===== src/rtl/gray_pkg.sv =====
// Shared Gray-code helpers so the encoder side and every decoder agree on the
// code width and on how a Gray word maps back to binary.
package gray_pkg;

    localparam int GRAY_WIDTH = 4;
    // Helpers work on a fixed wide word; callers zero-extend and truncate.
    localparam int GRAY_MAX_W = 32;

    function automatic logic [GRAY_MAX_W-1:0] gray2bin(input logic [GRAY_MAX_W-1:0] g);
        logic [GRAY_MAX_W-1:0] b;
        b[GRAY_MAX_W-1] = g[GRAY_MAX_W-1];
        for (int i = GRAY_MAX_W - 2; i >= 0; i--) begin
            b[i] = b[i+1] ^ g[i];
        end
        return b;
    endfunction

    function automatic logic [5:0] popcount(input logic [GRAY_MAX_W-1:0] v);
        logic [5:0] n;
        n = '0;
        for (int i = 0; i < GRAY_MAX_W; i++) begin
            n = n + 6'(v[i]);
        end
        return n;
    endfunction

endpackage


===== src/rtl/sync_chain.sv =====
// Generic multi-flop synchroniser for bringing a bus across a clock boundary.
// Only safe for buses where at most one bit changes at a time (e.g. Gray codes).
module sync_chain #(
    parameter int WIDTH = 1,
    parameter int DEPTH = 2
) (
    input  logic             clk,
    input  logic             rst_n,
    input  logic [WIDTH-1:0] d,
    output logic [WIDTH-1:0] q
);

    logic [WIDTH-1:0] stage [DEPTH];

    always_ff @(posedge clk or negedge rst_n) begin
        if (!rst_n) begin
            for (int i = 0; i < DEPTH; i++) begin
                stage[i] <= '0;
            end
        end else begin
            stage[0] <= d;
            for (int i = 1; i < DEPTH; i++) begin
                stage[i] <= stage[i-1];
            end
        end
    end

    assign q = stage[DEPTH-1];

endmodule


===== src/rtl/gray_bin_rx.sv =====
// Receive-side Gray decoder: synchronises a foreign Gray bus, decodes it to
// binary, reports the step between samples and counts illegal multi-bit jumps.
module gray_bin_rx
    import gray_pkg::*;
#(
    parameter int WIDTH       = GRAY_WIDTH,
    parameter int SYNC_STAGES = 2,
    parameter int ERR_CNT_W   = 8
) (
    input  logic                 clk,
    input  logic                 rst_n,
    input  logic [WIDTH-1:0]     G_in,
    input  logic                 en,
    input  logic                 clr_err,
    output logic [WIDTH-1:0]     B,
    output logic                 valid,
    output logic [WIDTH-1:0]     step,
    output logic                 err,
    output logic [ERR_CNT_W-1:0] err_cnt
);

    localparam logic [ERR_CNT_W-1:0] CNT_MAX = '1;
    localparam logic [ERR_CNT_W-1:0] CNT_ONE = ERR_CNT_W'(1);

    logic [WIDTH-1:0] g_sync;
    logic [WIDTH-1:0] g_prev;
    logic [WIDTH-1:0] b;
    logic [5:0]       flips;
    logic             resync;
    logic             err_next;

    sync_chain #(
        .WIDTH (WIDTH),
        .DEPTH (SYNC_STAGES)
    ) u_sync (
        .clk   (clk),
        .rst_n (rst_n),
        .d     (G_in),
        .q     (g_sync)
    );

    assign b     = WIDTH'(gray2bin(GRAY_MAX_W'(g_sync)));
    assign flips = popcount(GRAY_MAX_W'(g_sync ^ g_prev));

    // The first sample after a disabled stretch may legitimately have moved by
    // many codes, so it is not treated as an illegal jump.
    assign err_next = en && !resync && (flips > 6'd1);

    always_ff @(posedge clk or negedge rst_n) begin
        if (!rst_n) begin
            g_prev <= '0;
            B      <= '0;
            valid  <= 1'b0;
            step   <= '0;
            err    <= 1'b0;
            resync <= 1'b0;
        end else if (en) begin
            g_prev <= g_sync;
            B      <= b;
            valid  <= (g_sync != g_prev);
            step   <= b - B;
            err    <= err_next;
            resync <= 1'b0;
        end else begin
            valid  <= 1'b0;
            err    <= 1'b0;
            resync <= 1'b1;
        end
    end

    // A clear that lands on an error still records that error.
    always_ff @(posedge clk or negedge rst_n) begin
        if (!rst_n) begin
            err_cnt <= '0;
        end else if (clr_err) begin
            err_cnt <= err_next ? CNT_ONE : '0;
        end else if (err_next && (err_cnt != CNT_MAX)) begin
            err_cnt <= err_cnt + CNT_ONE;
        end
    end

endmodule


===== config.mk =====
export PLATFORM = asap7
export DESIGN_NAME = gray_bin_rx
export DESIGN_NICKNAME = d
export VERILOG_FILES = /design/src/rtl/gray_pkg.sv /design/src/rtl/sync_chain.sv /design/src/rtl/gray_bin_rx.sv
export SDC_FILE = /design/constraint.sdc
export NUM_CORES = 1
export LEC_CHECK = 0
export BUFFER_PORTS_ARGS = -buffer_cell BUFx2_ASAP7_75t_R
export CORE_UTILIZATION = 63
export CORNER = BC
export CTS_BUF_LIST = BUFx2_ASAP7_75t_R BUFx4_ASAP7_75t_R BUFx8_ASAP7_75t_R
export CTS_CLUSTER_SIZE = 10
export DETAILED_ROUTE_END_ITERATION = 8
export GPL_TIMING_DRIVEN = 0
export PLACE_DENSITY = 0.94
export SYNTH_ARGS = -nofsm -noshare
export SYNTH_HDL_FRONTEND = slang
export SYNTH_SLANG_ARGS = --single-unit

===== constraint.sdc =====
# times in ps, capacitances in fF
create_clock -name clk -period 530 [get_ports clk]
set_input_delay 106 -clock clk [delete_from_list [all_inputs] [get_ports clk]]
set_output_delay 106 -clock clk [all_outputs]
set_load 3 [all_outputs]

Yosys cells after proc, flatten, opt, wreduce, memory -nomap -nowiden. Cells that the tools add are included.

Bits of input ports: 8. Register bits: 31.

Order comparisons: 1. Bitwise logic cells: 4. Equality and inequality tests: 2. Reduce and logical (&&, ||, !) cells: 5. Muxes and demuxes: 6. Add/subtract/negate cells: 33.

Operators with widths (number): $add 6x1->6 const B (26); $mux 8 (2); $add 8x1->8 const B (1); $ne 8x8->1 const B (1); $add 5x1->6 const B (1); $gt 6x1->1 const B (1); $add 4x1->5 const B (1); $add 3x1->4 (1); $mux 1 (4); $ne 4x4->1 (1); $sub 4x4->4 (1); $xor 4x4->4 (1); $add 2x1->3 (1); $logic_and 1x1->1 (3); $xor 1x1->1 (3); $add 1x1->2 (1); $reduce_bool 2->1 (1); $logic_not 1->1 (1).

Logic depth before layout (Yosys ltp). Gate-level depths: netlist of the first run.

Depth after elaboration: 37. Mapped depth: 8.

By module. A second synthesis of the first run with hierarchy kept.

Cell total of the unflattened synthesis: 151. Area total of the unflattened synthesis: 22.832 um2.

Modules (own cells, without submodules): gray_bin_rx (cells an instance 130, sequential area each 8.340 um2, times used 1, area each 18.881 um2); sync_chain (cells an instance 21, sequential area each 3.033 um2, times used 1, area each 3.951 um2).

Worst setup path after synthesis of the first run. No wires, ideal clock.

Kind: flip-flop to flip-flop. Start: register u_sync.stage, in the netlist u_sync.q[3]. End: register step[2]. Cell stages (with the launch flop): 9. Setup time: 14.7 ps. Clock period less this slack: 248.3 ps. Arrival time: 233.6 ps. Required time: 515.3 ps. Slack: 281.7 ps. Buffers on the path: 0. Cells stage by stage: DFFASRHQNx1 XNOR2x2 XNOR2x2 XNOR2x1 AND2x2 FAx1 XOR2x2 XNOR2x2 OA21x2.

Cells in the longest elaborated chain, start to end: 4.

Ends and longest elaborated chain: from (decl) (line sync_chain.sv:13) `logic [WIDTH-1:0] stage [DEPTH];`; from (signal, indexed assignment) (line sync_chain.sv:23) `stage[i] <= stage[i-1];`; $xor 1x1->1 (*) (line gray_pkg.sv:13) `b[i] = b[i+1] ^ g[i];`; $xor 1x1->1 (2 in series) (line gray_pkg.sv:13); $sub 4x4->4 (*) (line gray_bin_rx.sv:61) `step <= b - B;`; to (signal assigned) (line gray_bin_rx.sv:61); to (decl) (line gray_bin_rx.sv:17) `output logic [WIDTH-1:0] step,`.

Every way passes the cells marked *; elsewhere a longest branch is shown, timed or not. A chain may end at the register's enable or synchronous reset.

Worst setup path after layout of the first run. Ends and elaborated chain as after synthesis.

==> report_table.html, run 1 <==
<table>
<tr><th>Metric</th><th>Value</th></tr>
<tr><th colspan="2">Critical path</th></tr>
<tr><td>Number of cells traversed by the worst register-to-register path</td><td>8</td></tr>
<tr><td>Setup slack, reg-to-reg</td><td>273 ps</td></tr>
<tr><td>Arrival @ worst endpoint</td><td>282 ps</td></tr>
<tr><td>Sequence of cells on the critical path</td><td>XNOR2x2, XNOR2x2, XNOR2x1, AND2x2, FAx1, XOR2x2, XNOR2x2, OA21x2</td></tr>
<tr><td>Reg2Reg Capture Point</td><td>step[2]</td></tr>
<tr><td>Crit path capture type</td><td>register</td></tr>
<tr><td>Critical register-to-register path startpoint</td><td>u_sync.q[3]</td></tr>
<tr><td>Timing startpoint of the critical path</td><td>u_sync.q[3]</td></tr>
<tr><td>Type of the worst setup path</td><td>register to register</td></tr>
<tr><td>Data required time of the critical path</td><td>554 ps</td></tr>
<tr><td>Biggest fanout along the worst timing path</td><td>5</td></tr>
<tr><td>Cell with the biggest individual delay on the critical path</td><td>DFFASRHQNx1_ASAP7_75t_R</td></tr>
<tr><td>Highest cell delay on the worst timing path</td><td>52 ps</td></tr>
<tr><td>Most frequent cell on the critical path</td><td>XNOR2x2_ASAP7_75t_R</td></tr>
<tr><td>Kind of start point of the critical path</td><td>register</td></tr>
<tr><th colspan="2">Pwr</th></tr>
<tr><td>Power density over the cells</td><td>7190 nW/µm²</td></tr>
<tr><td>Combinational Power Share</td><td>33.2%</td></tr>
<tr><td>Internal Dissipation</td><td>0.125 mW</td></tr>
<tr><td>Sequential group share of total power</td><td>43.7%</td></tr>
<tr><td>NetSw</td><td>0.0653 mW</td></tr>
<tr><td>Reported leakage power</td><td>12.2 nW</td></tr>
<tr><td>Largest voltage drop on the vdd net</td><td>4.04 mV</td></tr>
<tr><td>Net switching fraction of the power</td><td>34.3%</td></tr>
<tr><td>Clock group share of total power</td><td>23.1%</td></tr>
<tr><th colspan="2">Global routing</th></tr>
<tr><td>Global Route Usage Sum</td><td>7.80%</td></tr>
<tr><td>Number of global-route vias before repair</td><td>1,404</td></tr>
<tr><td>Maximum number of pins on one net before global-route repair</td><td>31</td></tr>
<tr><td>First-pass GRT wire length</td><td>603 µm</td></tr>
<tr><td>Overflow left after global routing</td><td>0</td></tr>
<tr><th colspan="2">CTS</th></tr>
<tr><td>Post-cts repair resize count</td><td>0</td></tr>
<tr><td>Max clock buf depth</td><td>2</td></tr>
<tr><td>Num CTS Buffers</td><td>5</td></tr>
<tr><td>CTS tree</td><td>done</td></tr>
<tr><td>Post-CTS setup buffer count</td><td>0</td></tr>
<tr><td>Clock-pin slew on the worst setup and hold paths</td><td>21 ps</td></tr>
<tr><td>Source-to-sink clock delay at the later pin of the worst-skew pair</td><td>36 ps</td></tr>
<tr><td>Clock H-tree levels</td><td>2</td></tr>
<tr><td>CTS root buf</td><td>BUFx2_ASAP7_75t_R</td></tr>
<tr><td>Hold buffer count at cts</td><td>0</td></tr>
<tr><td>Clock sink count</td><td>30</td></tr>
<tr><th colspan="2">Finish</th></tr>
<tr><td>Post-layout instance count excluding filler cells</td><td>241</td></tr>
<tr><td>Number of antenna cells inserted</td><td>0</td></tr>
<tr><td>Count of nets after finishing</td><td>208</td></tr>
<tr><td>Area Overhead vs Synth</td><td>21.9%</td></tr>
<tr><td>Filler Cells Inserted</td><td>160</td></tr>
<tr><td>Fraction of final layout cells sized beyond drive strength 1</td><td>34.2%</td></tr>
<tr><th colspan="2">Route</th></tr>
<tr><td>DR vias</td><td>1,388</td></tr>
<tr><td>Routed wirelength normalized by instance count</td><td>1.43 µm</td></tr>
<tr><td>Total Wirelength</td><td>344 µm</td></tr>
<tr><td>Starting DRT DRC Count</td><td>18</td></tr>
<tr><td>Detailed-route DRC error count</td><td>0</td></tr>
<tr><td>Remaining antenna violation count</td><td>0</td></tr>
<tr><td>M4 routed wirelength</td><td>34 µm</td></tr>
<tr><td>Via-per-instance ratio</td><td>5.76</td></tr>
<tr><td>First-pass iteration count of the detailed router</td><td>2</td></tr>
<tr><td>M3 wire length</td><td>184 µm</td></tr>
<tr><td>Detailed-routing wirelength on M2</td><td>111 µm</td></tr>
<tr><th colspan="2">Min path</th></tr>
<tr><td>Worst hold path stage count</td><td>1</td></tr>
<tr><td>Hold WC Path Type</td><td>register to register</td></tr>
<tr><td>Sink of the worst hold path</td><td>u_sync.q[0]</td></tr>
<tr><td>Min-delay src</td><td>u_sync.stage[4]</td></tr>
<tr><th colspan="2">STA</th></tr>
<tr><td>Worst slew margin relative to its limit</td><td>70.3%</td></tr>
<tr><td>Worst Max-Slew Pin Slew</td><td>95.0 ps</td></tr>
<tr><td>Final worst hold slack</td><td>27.5 ps</td></tr>
<tr><td>Worst-case setup margin in the final layout</td><td>273 ps</td></tr>
<tr><td>Unrepaired setup endpoints after global routing</td><td>no</td></tr>
<tr><td>Final worst-path cycle share</td><td>48.5%</td></tr>
<tr><td>Clock period minus final worst setup slack</td><td>257 ps</td></tr>
<tr><td>Max-slew violation total from the final report</td><td>0</td></tr>
<tr><td>Setup-violating endpoint count in the final report</td><td>0</td></tr>
<tr><td>Maximum clock skew at final layout</td><td>2.95 ps</td></tr>
<tr><td>FMAX</td><td>3890 MHz</td></tr>
<tr><td>Sum of negative setup slack</td><td>0 ps</td></tr>
<tr><td>Hold Violations, Final</td><td>0</td></tr>
<tr><th colspan="2">Logic synthesis</th></tr>
<tr><td>Number of synthesized register bits</td><td>30</td></tr>
<tr><td>Number of instances in the synthesized netlist</td><td>139</td></tr>
<tr><td>Yosys warning total</td><td>1</td></tr>
<tr><td>Cell area after technology mapping</td><td>21.7 µm²</td></tr>
<tr><td>Number of distinct library cells after synthesis</td><td>30</td></tr>
<tr><td>Proportion of synthesized chip area in sequential cells</td><td>52.4%</td></tr>
<tr><td>Synthesized area divided by synthesized cell count</td><td>0.156 µm²</td></tr>
<tr><th colspan="2">Outcome</th></tr>
<tr><td>Status</td><td>finished, final reports clean</td></tr>
<tr><th colspan="2">Die</th></tr>
<tr><td>DIE HEIGHT</td><td>7.87 µm</td></tr>
<tr><td>I/O pin cnt</td><td>26</td></tr>
<tr><td>Area enclosed by the die boundary</td><td>61.9 µm²</td></tr>
<tr><td>Core region area</td><td>33.1 µm²</td></tr>
<tr><td>Effective utilization at floorplan</td><td>65.6%</td></tr>
<tr><td>Count of standard-cell rows</td><td>21</td></tr>
<tr><td>Overall die width</td><td>7.87 µm</td></tr>
<tr><th colspan="2">Place</th></tr>
<tr><td>Port Buf Inserts</td><td>24</td></tr>
<tr><td>Number of placed cells counting well taps</td><td>234</td></tr>
<tr><td>Routability congestion estimate</td><td>0.508</td></tr>
<tr><td>Worst-case setup slack after placement</td><td>274 ps</td></tr>
<tr><td>Final HPWL from detailed placement</td><td>266 µm</td></tr>
<tr><th colspan="2">Flow run</th></tr>
<tr><td>Total of max-cap violations</td><td>0</td></tr>
</table>
==> routing by layer <==
layer | GRT usage, % | part of all wire, % | vias to the layer above
M2 | 15.4 | 32 | 757
M4 | 3.54 | 9.9 | 21
M1 | - | - | 523
M7 | 0 | 0 | -
M5 | 2.59 | 3.8 | 0
M6 | 0 | 0 | 0
M3 | 16.8 | 53 | 87
==> critical path, delay by kind of cell, from the launching register on <==
kind,cells,cell delay (ps)
flops,1,52
simple gates,1,21
compound gates,1,14
fa+ha+maj,1,18
xor+xnor,5,140
==> cells in the final DEF, fill, tap and decap left out <==
cell                     instances
OR3x1_ASAP7_75t_R                3
INVx1_ASAP7_75t_R               25
FAx1_ASAP7_75t_R                 1
NOR2x1_ASAP7_75t_R               8
XOR2x2_ASAP7_75t_R               1
AOI21x1_ASAP7_75t_R              5
OR3x2_ASAP7_75t_R                1
OAI21x1_ASAP7_75t_R              1
XNOR2x1_ASAP7_75t_R              4
OR4x1_ASAP7_75t_R                1
BUFx3_ASAP7_75t_R                1
NAND2x1_ASAP7_75t_R              8
AND3x1_ASAP7_75t_R               4
OR5x1_ASAP7_75t_R                1
AOI221x1_ASAP7_75t_R             1
MAJx2_ASAP7_75t_R                2
OR4x2_ASAP7_75t_R                4
XNOR2x2_ASAP7_75t_R              6
AO211x2_ASAP7_75t_R              1
INVx6_ASAP7_75t_R                1
AO21x1_ASAP7_75t_R               6
BUFx2_ASAP7_75t_R               35
OR2x2_ASAP7_75t_R                1
OA21x2_ASAP7_75t_R               8
AND5x1_ASAP7_75t_R               2
DFFASRHQNx1_ASAP7_75t_R         30
AO21x2_ASAP7_75t_R               2
TIEHIx1_ASAP7_75t_R             30
NOR3x1_ASAP7_75t_R               1
AND2x2_ASAP7_75t_R               5
==> cells in the mapped netlist (all sizes together) <==
library cell	count	area share, %
AND2	5	2.0
AND3	4	1.6
AND5	2	1.1
AO21	8	3.4
AO211	1	1.1
AOI21	5	2.7
AOI221	1	0.94
BUF	5	1.7
DFFASRHQN	30	52
FA	1	0.94
INV	26	5.6
MAJ	2	1.2
NAND2	8	3.2
NOR2	8	3.2
NOR3	1	0.74
OA21	8	3.8
OAI21	1	0.54
OR2	1	0.40
OR3	4	1.7
OR4	5	2.6
OR5	1	0.54
TIEHI	1	0.20
XNOR2	10	7.7
XOR2	1	0.74
==> power by group through the flow <==
| stage | clock (mW) | combinational, mW | sequential [mW] |
|---|---|---|---|
| 6_report | 0.0440 | 0.0632 | 0.0831 |
| 3_5_place_dp | 0 | 0.0633 | 0.0851 |
| 2_1_floorplan | 0 | 0.0501 | 0.0842 |
| 3_3_place_gp | 0 | 0.0624 | 0.0846 |
| 5_1_grt | 0.0464 | 0.0662 | 0.0836 |
| 4_1_cts | 0.0443 | 0.0635 | 0.0832 |
==> layout make-up <==
type                            instances  area (µm²)  area share [%]
Sequential cell                        30        11.4            43.0
Multi-Input combinational cell         77        8.69            32.9
Timing Repair Buffer                   24        1.75            6.62
Tie cell                               30        1.31            4.96
Tap cell                               42        1.22            4.63
Inverter                               26        1.21            4.58
Clock buffer                            7       0.510            1.93
Buffer                                  5       0.379            1.43
==> per-stage QoR <==
stage | power (mW) | area [µm²] | utilization (%)
2_1_floorplan | 0.134 | 23.0 | -
3_3_place_gp | 0.147 | 25.9 | 78.4
3_5_place_dp | 0.148 | 25.9 | 78.4
4_1_cts | 0.191 | 26.4 | 80.0
5_1_grt | 0.196 | 26.4 | 80.0
6_report | 0.190 | 26.4 | 80.0
==> worst max-delay path by stage <==
stage               cells past startpoint       to  slack, ps
CTS                                     8  step[2]        272
global route                            8  step[2]        267
global placement                        8  step[2]        277
finish                                  8  step[2]        273
detailed placement                      8  step[2]        274
floorplan                               8  step[2]        282
==> registers in the layout, indices dropped and copies added, names as in the netlist, 3 cells and up <==
register and cells:
u_sync.q 4, u_sync.stage 4, g_prev 3, err_cnt 8, step 4, B 4
==> kinds of logic (layout without fill, tap and decap cells) <==
group	after synthesis	count (layout)	share of synthesized area (%)
flops	30	30	52.4
fa+ha+maj	3	3	2.15
compound gates	24	24	12.4
xor+xnor	11	11	8.40
other cells	1	30	0.202
buf+inv	31	62	7.33
simple gates	39	39	17.1
No activity file was read; power rests on OpenSTA's default activity.
==> inputs of run 2 (changes only) <==
--- a/config.mk
+++ b/config.mk
@@ -5,14 +5,15 @@
 export SDC_FILE = /design/constraint.sdc
 export NUM_CORES = 1
 export LEC_CHECK = 0
+export ABC_AREA = 1
 export BUFFER_PORTS_ARGS = -buffer_cell BUFx2_ASAP7_75t_R
-export CORE_UTILIZATION = 63
+export CORE_UTILIZATION = 59
 export CORNER = BC
 export CTS_BUF_LIST = BUFx2_ASAP7_75t_R BUFx4_ASAP7_75t_R BUFx8_ASAP7_75t_R
 export CTS_CLUSTER_SIZE = 10
 export DETAILED_ROUTE_END_ITERATION = 8
 export GPL_TIMING_DRIVEN = 0
-export PLACE_DENSITY = 0.94
+export PLACE_DENSITY = 0.89
 export SYNTH_ARGS = -nofsm -noshare
 export SYNTH_HDL_FRONTEND = slang
 export SYNTH_SLANG_ARGS = --single-unit
==> constraint.sdc (replaced) <==
# times in ps, capacitances in fF
create_clock -name clk -period 255 [get_ports clk]
set_input_delay 51 -clock clk [delete_from_list [all_inputs] [get_ports clk]]
set_output_delay 51 -clock clk [all_outputs]
set_load 3 [all_outputs]
==> run 2 against run 1 <==
Net effect:
- clock-buffer cell count decreased by 1
- sequential share of layout area shrank 3.0 points
- hold slack got worse by 17 ps
- global-route usage decreased by 0.96 points
- combinational power up 100%
- total power is 110% higher
- critical endpoint unchanged
==> report_table.html, run 2 <==
<table>
<tr><th>Metric</th><th>Value</th></tr>
<tr><th colspan="2">Finish</th></tr>
<tr><td>Multi-input logic area</td><td>10.2 µm²</td></tr>
<tr><td>Count of nets after finishing</td><td>227</td></tr>
<tr><td>Filler Cells Inserted</td><td>198</td></tr>
<tr><td>Area Overhead vs Synth</td><td>21.2%</td></tr>
<tr><td>Fraction of final layout cells sized beyond drive strength 1</td><td>32.0%</td></tr>
<tr><td>Number of antenna cells inserted</td><td>0</td></tr>
<tr><td>Commonest cells after routing, fill and taps aside</td><td>30 x DFFASRHQNx1_ASAP7_75t_R, 30 x TIEHIx1_ASAP7_75t_R, 30 x BUFx2_ASAP7_75t_R</td></tr>
<tr><td>Flip-flop count of the largest register, all copies and words added</td><td>8</td></tr>
<tr><td>Register with the highest flop count</td><td>err_cnt</td></tr>
<tr><td>Post-layout instance count excluding filler cells</td><td>265</td></tr>
<tr><td>FF/Latch Area</td><td>11.4 µm²</td></tr>
<tr><th colspan="2">Min path</th></tr>
<tr><td>Hold WC Path Type</td><td>input pin to register</td></tr>
<tr><td>Worst hold path stage count</td><td>1</td></tr>
<tr><th colspan="2">Route</th></tr>
<tr><td>Via-per-instance ratio</td><td>5.16</td></tr>
<tr><td>First-pass iteration count of the detailed router</td><td>2</td></tr>
<tr><td>Total Wirelength</td><td>329 µm</td></tr>
<tr><td>DR vias</td><td>1,367</td></tr>
<tr><td>Detailed-route DRC error count</td><td>0</td></tr>
<tr><td>Starting DRT DRC Count</td><td>45</td></tr>
<tr><td>Remaining antenna violation count</td><td>0</td></tr>
<tr><td>Routed wirelength normalized by instance count</td><td>1.24 µm</td></tr>
<tr><th colspan="2">STA</th></tr>
<tr><td>FMAX</td><td>4430 MHz</td></tr>
<tr><td>Worst slew margin relative to its limit</td><td>70.6%</td></tr>
<tr><td>Max-slew violation total from the final report</td><td>0</td></tr>
<tr><td>Maximum clock skew at final layout</td><td>2.98 ps</td></tr>
<tr><td>Clock period minus final worst setup slack</td><td>226 ps</td></tr>
<tr><td>Sum of negative setup slack</td><td>0 ps</td></tr>
<tr><td>Setup-violating endpoint count in the final report</td><td>0</td></tr>
<tr><td>Unrepaired setup endpoints after global routing</td><td>no</td></tr>
<tr><td>Worst Max-Slew Pin Slew</td><td>94.0 ps</td></tr>
<tr><td>Final worst-path cycle share</td><td>88.4%</td></tr>
<tr><td>Hold Violations, Final</td><td>0</td></tr>
<tr><th colspan="2">Place</th></tr>
<tr><td>Final HPWL from detailed placement</td><td>262 µm</td></tr>
<tr><td>Port Buf Inserts</td><td>23</td></tr>
<tr><td>Routability congestion estimate</td><td>0.492</td></tr>
<tr><td>Number of placed cells counting well taps</td><td>257</td></tr>
<tr><th colspan="2">CTS</th></tr>
<tr><td>Clock H-tree levels</td><td>2</td></tr>
<tr><td>CTS tree</td><td>done</td></tr>
<tr><td>Hold buffer count at cts</td><td>0</td></tr>
<tr><td>Max clock buf depth</td><td>2</td></tr>
<tr><td>Clock-pin slew on the worst setup and hold paths</td><td>22 ps</td></tr>
<tr><td>Post-cts repair resize count</td><td>0</td></tr>
<tr><td>Source-to-sink clock delay at the later pin of the worst-skew pair</td><td>37 ps</td></tr>
<tr><td>CTS root buf</td><td>BUFx2_ASAP7_75t_R</td></tr>
<tr><td>Num CTS Buffers</td><td>5</td></tr>
<tr><td>Post-CTS setup buffer count</td><td>0</td></tr>
<tr><td>Clock sink count</td><td>30</td></tr>
<tr><th colspan="2">Critical path</th></tr>
<tr><td>Data required time of the critical path</td><td>279 ps</td></tr>
<tr><td>Arrival @ worst endpoint</td><td>250 ps</td></tr>
<tr><td>Number of cells traversed by the worst register-to-register path</td><td>8</td></tr>
<tr><td>Kind of start point of the critical path</td><td>register</td></tr>
<tr><td>Biggest fanout along the worst timing path</td><td>8</td></tr>
<tr><td>Type of the worst setup path</td><td>register to register</td></tr>
<tr><td>Crit path capture type</td><td>register</td></tr>
<tr><th colspan="2">Outcome</th></tr>
<tr><td>Status</td><td>finished, final reports clean</td></tr>
<tr><th colspan="2">Logic synthesis</th></tr>
<tr><td>Proportion of synthesized chip area in sequential cells</td><td>48.5%</td></tr>
<tr><td>Synthesized area divided by synthesized cell count</td><td>0.148 µm²</td></tr>
<tr><td>Number of instances in the synthesized netlist</td><td>159</td></tr>
<tr><td>Cell with the most instances after synthesis</td><td>DFFASRHQNx1_ASAP7_75t_R</td></tr>
<tr><td>Top-area cell type share of the netlist area</td><td>48.5%</td></tr>
<tr><td>Cell types occupying the most area after synthesis</td><td>DFFASRHQNx1_ASAP7_75t_R 48%, NOR2x1_ASAP7_75t_R 6.3%, XOR2x2_ASAP7_75t_R 5.5%, INVx1_ASAP7_75t_R 5.2%, AOI21x1_ASAP7_75t_R 5.0%</td></tr>
<tr><td>Post-synth top area cell</td><td>DFFASRHQNx1_ASAP7_75t_R</td></tr>
<tr><td>Cell area after technology mapping</td><td>23.5 µm²</td></tr>
<tr><td>Most numerous cell types in the synthesized netlist</td><td>30 x DFFASRHQNx1_ASAP7_75t_R, 28 x INVx1_ASAP7_75t_R, 17 x NOR2x1_ASAP7_75t_R, 11 x AO21x1_ASAP7_75t_R, 10 x AOI21x1_ASAP7_75t_R</td></tr>
<tr><td>Post-synth ARST share</td><td>100%</td></tr>
<tr><td>Number of distinct library cells after synthesis</td><td>26</td></tr>
<tr><td>Yosys warning total</td><td>1</td></tr>
<tr><td>Number of synthesized register bits</td><td>30</td></tr>
<tr><td>Primary flip-flop cell chosen by synthesis mapping</td><td>DFFASRHQNx1_ASAP7_75t_R</td></tr>
<tr><th colspan="2">Die</th></tr>
<tr><td>I/O pin cnt</td><td>26</td></tr>
<tr><td>Overall die width</td><td>8.31 µm</td></tr>
<tr><td>DIE HEIGHT</td><td>8.31 µm</td></tr>
<tr><td>Effective utilization at floorplan</td><td>60.3%</td></tr>
<tr><td>Area enclosed by the die boundary</td><td>69.0 µm²</td></tr>
<tr><td>Core region area</td><td>38.9 µm²</td></tr>
<tr><td>Count of standard-cell rows</td><td>23</td></tr>
<tr><th colspan="2">Global routing</th></tr>
<tr><td>First-pass GRT wire length</td><td>588 µm</td></tr>
<tr><td>Global Route Usage Sum</td><td>6.83%</td></tr>
<tr><td>Overflow left after global routing</td><td>0</td></tr>
<tr><td>Number of global-route vias before repair</td><td>1,392</td></tr>
<tr><td>Maximum number of pins on one net before global-route repair</td><td>31</td></tr>
<tr><th colspan="2">Flow run</th></tr>
<tr><td>Total of max-cap violations</td><td>0</td></tr>
<tr><th colspan="2">Pwr</th></tr>
<tr><td>Power density over the cells</td><td>14,300 nW/µm²</td></tr>
<tr><td>Largest voltage drop on the vdd net</td><td>4.18 mV</td></tr>
<tr><td>Reported leakage power</td><td>13.0 nW</td></tr>
</table>
==> run 2: power breakdown <==
part	switching [mW]	internal, mW	total [mW]
logic	0.0727	0.0559	0.129
registers	0.0146	0.153	0.168
clock network	0.0629	0.0476	0.111
total	0.150	0.257	0.407
==> run 2: critical path, stage by stage, from the launching register on <==
cell and delay (ps):
DFFASRHQNx1_ASAP7_75t_R 57, XOR2x2_ASAP7_75t_R 38, NAND2x1_ASAP7_75t_R 18, AOI21x1_ASAP7_75t_R 13
OAI21x1_ASAP7_75t_R 16, INVx2_ASAP7_75t_R 9, FAx1_ASAP7_75t_R 18, XOR2x2_ASAP7_75t_R 29
AO21x1_ASAP7_75t_R 13
==> run 2: cell families after synthesis <==
group / after synthesis / share of synthesized area, %
compound gates: 36 / 16.0
flops: 30 / 48.5
simple gates: 45 / 19.1
xor+xnor: 11 / 7.64
other cells: 1 / 0.186
buf+inv: 35 / 7.71
fa+ha+maj: 1 / 0.870
==> run 2: cell type report <==
| type | instances | share of cell area [%] |
|---|---|---|
| Tap cell | 46 | 4.72 |
| Buffer | 4 | 1.23 |
| Inverter | 31 | 5.13 |
| Sequential cell | 30 | 40.0 |
| Clock buffer | 6 | 1.90 |
| Multi-Input combinational cell | 93 | 36.0 |
| Timing Repair Buffer | 23 | 5.90 |
| Tie cell | 30 | 4.62 |
| Clock inverter | 2 | 0.513 |
==> run 2: worst paths after layout <==
path / start / endpoint / slack [ps]
max: u_sync.q[3] / step[2] / 29
min: G_in[0] / u_sync.stage[4] / 10
max reg2reg: u_sync.q[3] / step[2] / 29
min reg2reg: u_sync.stage[5] / u_sync.q[1] / 29
max in group asynchronous: rst_n / resync / 208
min in group asynchronous: rst_n / step[3] / 25
==> run 2: metrics by stage <==
step / util, % / setup WS, ps / total power, mW / hold WS [ps] / area (µm²)
finish: 73.1 / 29.5 / 0.407 / 10.4 / 28.4
global route: 73.1 / 22.7 / 0.420 / 8.13 / 28.4
CTS: 73.1 / 28.3 / 0.410 / 9.58 / 28.4
detailed placement: 71.3 / 32.2 / 0.301 / 31.3 / 27.7
global placement: 71.3 / 34.9 / 0.299 / 30.9 / 27.7
floorplan: - / 41.8 / 0.275 / 30.8 / 24.7
==> run 2: routing by layer <==
layer / vias to the layer above / track usage (%) / routed length (µm) / share of wire (%)
M4: 14 / 3.41 / 27 / 8.2
M7: - / 0 / 0 / 0
M2: 737 / 13.6 / 121 / 37
M3: 52 / 14.2 / 170 / 52
M1: 564 / - / - / -
M6: 0 / 0 / 0 / 0
M5: 0 / 2.31 / 9 / 2.7
==> inputs of run 3 (changes only) <==
--- a/config.mk
+++ b/config.mk
@@ -5,15 +5,14 @@
 export SDC_FILE = /design/constraint.sdc
 export NUM_CORES = 1
 export LEC_CHECK = 0
-export ABC_AREA = 1
 export BUFFER_PORTS_ARGS = -buffer_cell BUFx2_ASAP7_75t_R
-export CORE_UTILIZATION = 59
+export CORE_UTILIZATION = 58
 export CORNER = BC
 export CTS_BUF_LIST = BUFx2_ASAP7_75t_R BUFx4_ASAP7_75t_R BUFx8_ASAP7_75t_R
 export CTS_CLUSTER_SIZE = 10
 export DETAILED_ROUTE_END_ITERATION = 8
 export GPL_TIMING_DRIVEN = 0
-export PLACE_DENSITY = 0.89
+export PLACE_DENSITY = 0.88
 export SYNTH_ARGS = -nofsm -noshare
 export SYNTH_HDL_FRONTEND = slang
 export SYNTH_SLANG_ARGS = --single-unit
==> run 3 against run 2 <==
Net effect:
- final cell count down 7.2%
- flip-flop and latch count stayed put
- hold slack better by 0.98 ps
- highest routed layer unchanged
- worst setup slack got worse by 24 ps
- combinational power barely moved
- sequential power is 2% higher
- register-to-register slack got worse by 24 ps
- total power is 8.6% higher
- clock power up 24%
==> report_table.html, run 3 (same netlist as run 1, synthesis figures left out) <==
<table>
<tr><th>Metric</th><th>Value</th></tr>
<tr><th colspan="2">Critical path</th></tr>
<tr><td>Kind of start point of the critical path</td><td>register</td></tr>
<tr><td>Arrival @ worst endpoint</td><td>274 ps</td></tr>
<tr><td>Data required time of the critical path</td><td>279 ps</td></tr>
<tr><td>Type of the worst setup path</td><td>register to register</td></tr>
<tr><td>Setup slack, reg-to-reg</td><td>5 ps</td></tr>
<tr><td>Number of cells traversed by the worst register-to-register path</td><td>8</td></tr>
<tr><td>Crit path capture type</td><td>register</td></tr>
<tr><td>Critical register-to-register path startpoint</td><td>u_sync.q[3]</td></tr>
<tr><td>Biggest fanout along the worst timing path</td><td>5</td></tr>
<tr><td>Reg2Reg Capture Point</td><td>step[2]</td></tr>
<tr><th colspan="2">Die</th></tr>
<tr><td>Area enclosed by the die boundary</td><td>65.9 µm²</td></tr>
<tr><td>Overall die width</td><td>8.12 µm</td></tr>
<tr><td>I/O pin cnt</td><td>26</td></tr>
<tr><td>Effective utilization at floorplan</td><td>60.4%</td></tr>
<tr><td>DIE HEIGHT</td><td>8.12 µm</td></tr>
<tr><td>Count of standard-cell rows</td><td>22</td></tr>
<tr><td>Core region area</td><td>35.9 µm²</td></tr>
<tr><th colspan="2">Finish</th></tr>
<tr><td>Commonest cells after routing, fill and taps aside</td><td>33 x BUFx2_ASAP7_75t_R, 30 x DFFASRHQNx1_ASAP7_75t_R, 30 x TIEHIx1_ASAP7_75t_R</td></tr>
<tr><td>Final instance area</td><td>27.1 µm²</td></tr>
<tr><td>Register with the highest flop count</td><td>err_cnt</td></tr>
<tr><td>Number of antenna cells inserted</td><td>0</td></tr>
<tr><td>Multi-input logic area</td><td>8.69 µm²</td></tr>
<tr><td>Filler Cells Inserted</td><td>182</td></tr>
<tr><td>FF/Latch Area</td><td>11.4 µm²</td></tr>
<tr><td>Flip-flop count of the largest register, all copies and words added</td><td>8</td></tr>
<tr><td>Count of nets after finishing</td><td>210</td></tr>
<tr><td>Final design utilization</td><td>75.3%</td></tr>
<tr><td>Commonest non-fill, non-tap cell in the layout</td><td>BUFx2_ASAP7_75t_R</td></tr>
<tr><td>Area Overhead vs Synth</td><td>24.7%</td></tr>
<tr><td>Fraction of final layout cells sized beyond drive strength 1</td><td>35.1%</td></tr>
<tr><td>Post-layout instance count excluding filler cells</td><td>246</td></tr>
<tr><th colspan="2">CTS</th></tr>
<tr><td>Hold buffer count at cts</td><td>0</td></tr>
<tr><td>Clock sink count</td><td>30</td></tr>
<tr><td>Max clock buf depth</td><td>2</td></tr>
<tr><td>Source-to-sink clock delay at the later pin of the worst-skew pair</td><td>37 ps</td></tr>
<tr><td>CTS root buf</td><td>BUFx2_ASAP7_75t_R</td></tr>
<tr><td>Post-cts repair resize count</td><td>0</td></tr>
<tr><td>Clock H-tree levels</td><td>2</td></tr>
<tr><td>Clock-pin slew on the worst setup and hold paths</td><td>20 ps</td></tr>
<tr><td>CTS tree</td><td>done</td></tr>
<tr><td>Post-CTS setup buffer count</td><td>2</td></tr>
<tr><td>Num CTS Buffers</td><td>5</td></tr>
<tr><th colspan="2">Place</th></tr>
<tr><td>Port Buf Inserts</td><td>24</td></tr>
<tr><td>Final HPWL from detailed placement</td><td>247 µm</td></tr>
<tr><td>Worst-case setup slack after placement</td><td>0.657 ps</td></tr>
<tr><td>Routability congestion estimate</td><td>0.505</td></tr>
<tr><td>Number of placed cells counting well taps</td><td>236</td></tr>
<tr><td>Placed Area</td><td>26.0 µm²</td></tr>
<tr><th colspan="2">Flow run</th></tr>
<tr><td>Total of max-cap violations</td><td>0</td></tr>
<tr><th colspan="2">Min path</th></tr>
<tr><td>Min-delay src</td><td>G_in[1]</td></tr>
<tr><td>Hold WC Path Type</td><td>input pin to register</td></tr>
<tr><td>Worst hold path stage count</td><td>1</td></tr>
<tr><td>Sink of the worst hold path</td><td>u_sync.stage[5]</td></tr>
<tr><th colspan="2">Outcome</th></tr>
<tr><td>Status</td><td>finished, final reports clean</td></tr>
<tr><th colspan="2">Global routing</th></tr>
<tr><td>Maximum number of pins on one net before global-route repair</td><td>31</td></tr>
<tr><td>Overflow left after global routing</td><td>0</td></tr>
<tr><td>First-pass GRT wire length</td><td>578 µm</td></tr>
<tr><td>Number of global-route vias before repair</td><td>1,312</td></tr>
<tr><td>Global Route Usage Sum</td><td>6.88%</td></tr>
<tr><th colspan="2">Route</th></tr>
<tr><td>Total Wirelength</td><td>333 µm</td></tr>
<tr><td>Routed wirelength normalized by instance count</td><td>1.35 µm</td></tr>
<tr><td>Starting DRT DRC Count</td><td>19</td></tr>
<tr><td>DR vias</td><td>1,373</td></tr>
<tr><td>Detailed-route DRC error count</td><td>0</td></tr>
<tr><td>First-pass iteration count of the detailed router</td><td>3</td></tr>
<tr><td>Remaining antenna violation count</td><td>0</td></tr>
<tr><td>Via-per-instance ratio</td><td>5.58</td></tr>
<tr><th colspan="2">Pwr</th></tr>
<tr><td>Final Power</td><td>0.442 mW</td></tr>
<tr><td>Reported leakage power</td><td>12.7 nW</td></tr>
<tr><td>Power density over the cells</td><td>16,300 nW/µm²</td></tr>
<tr><td>Largest voltage drop on the vdd net</td><td>4.50 mV</td></tr>
<tr><th colspan="2">STA</th></tr>
<tr><td>Maximum clock skew at final layout</td><td>2.87 ps</td></tr>
<tr><td>Hold Violations, Final</td><td>0</td></tr>
<tr><td>Final worst hold slack</td><td>11.4 ps</td></tr>
<tr><td>Worst slew margin relative to its limit</td><td>70.0%</td></tr>
<tr><td>Worst Max-Slew Pin Slew</td><td>96.1 ps</td></tr>
<tr><td>Max-slew violation total from the final report</td><td>0</td></tr>
<tr><td>Sum of negative setup slack</td><td>0 ps</td></tr>
<tr><td>FMAX</td><td>4000 MHz</td></tr>
<tr><td>Unrepaired setup endpoints after global routing</td><td>no</td></tr>
<tr><td>Worst-case setup margin in the final layout</td><td>5.02 ps</td></tr>
<tr><td>Final worst-path cycle share</td><td>98.0%</td></tr>
<tr><td>Setup-violating endpoint count in the final report</td><td>0</td></tr>
<tr><td>Clock period minus final worst setup slack</td><td>250 ps</td></tr>
</table>
-- run 3: changes by cell type in the layout (fill, tap and decap cells not counted), moves of 4 or more --
| cell | change |
|---|---|
| XNOR2x2_ASAP7_75t_R | +5 |
| AOI21x1_ASAP7_75t_R | -5 |
| AO21x1_ASAP7_75t_R | -5 |
| OA21x2_ASAP7_75t_R | +4 |
| OR4x2_ASAP7_75t_R | +4 |
| NOR2x2_ASAP7_75t_R | -6 |
| NOR2x1_ASAP7_75t_R | -9 |
| OAI21x1_ASAP7_75t_R | -6 |
| XOR2x2_ASAP7_75t_R | -7 |
-- run 3: where the power goes --
group / total (mW) / switching (mW) / internal, mW
clock: 0.138 / 0.0588 / 0.0788
combinational: 0.132 / 0.0666 / 0.0652
sequential: 0.172 / 0.0133 / 0.159
-- run 3: layout make-up --
| type | count | area share (%) |
|---|---|---|
| buffer | 5 | 1.40 |
| clock buffer | 8 | 3.29 |
| inverter | 26 | 4.47 |
| multi-input combinational | 77 | 32.1 |
| sequential | 30 | 42.0 |
| tap | 44 | 4.74 |
| tie | 30 | 4.85 |
| timing repair buffer | 26 | 7.11 |
-- run 3: worst max-delay path by stage --
stage	startpoint	end	slack, ps
after floorplan	u_sync.q[3]	step[2]	7
after global placement	u_sync.q[3]	step[2]	2
after detailed placement	u_sync.q[3]	step[2]	0.7
after CTS	u_sync.q[2]	step[2]	5
after global routing	u_sync.q[3]	step[2]	0.8
final	u_sync.q[3]	step[2]	5
-- run 3: metal layers --
layer  wire length [µm]  global-route usage [%]  vias to the layer above
M3                  167                    13.3                       77
M6                    0                       0                        0
M2                  119                    14.2                      751
M7                    0                       0                        -
M1                    -                       -                      527
M5                   12                    2.82                        0
M4                   34                    3.75                       18
-- run 3: worst max-delay path, stage by stage (launching register included) --
cell,delay [ps]
DFFASRHQNx1_ASAP7_75t_R,47
XNOR2x2_ASAP7_75t_R,30
XNOR2x2_ASAP7_75t_R,34
XNOR2x1_ASAP7_75t_R,24
AND2x2_ASAP7_75t_R,21
FAx1_ASAP7_75t_R,17
XOR2x2_ASAP7_75t_R,30
XNOR2x2_ASAP7_75t_R,20
OA21x2_ASAP7_75t_R,14
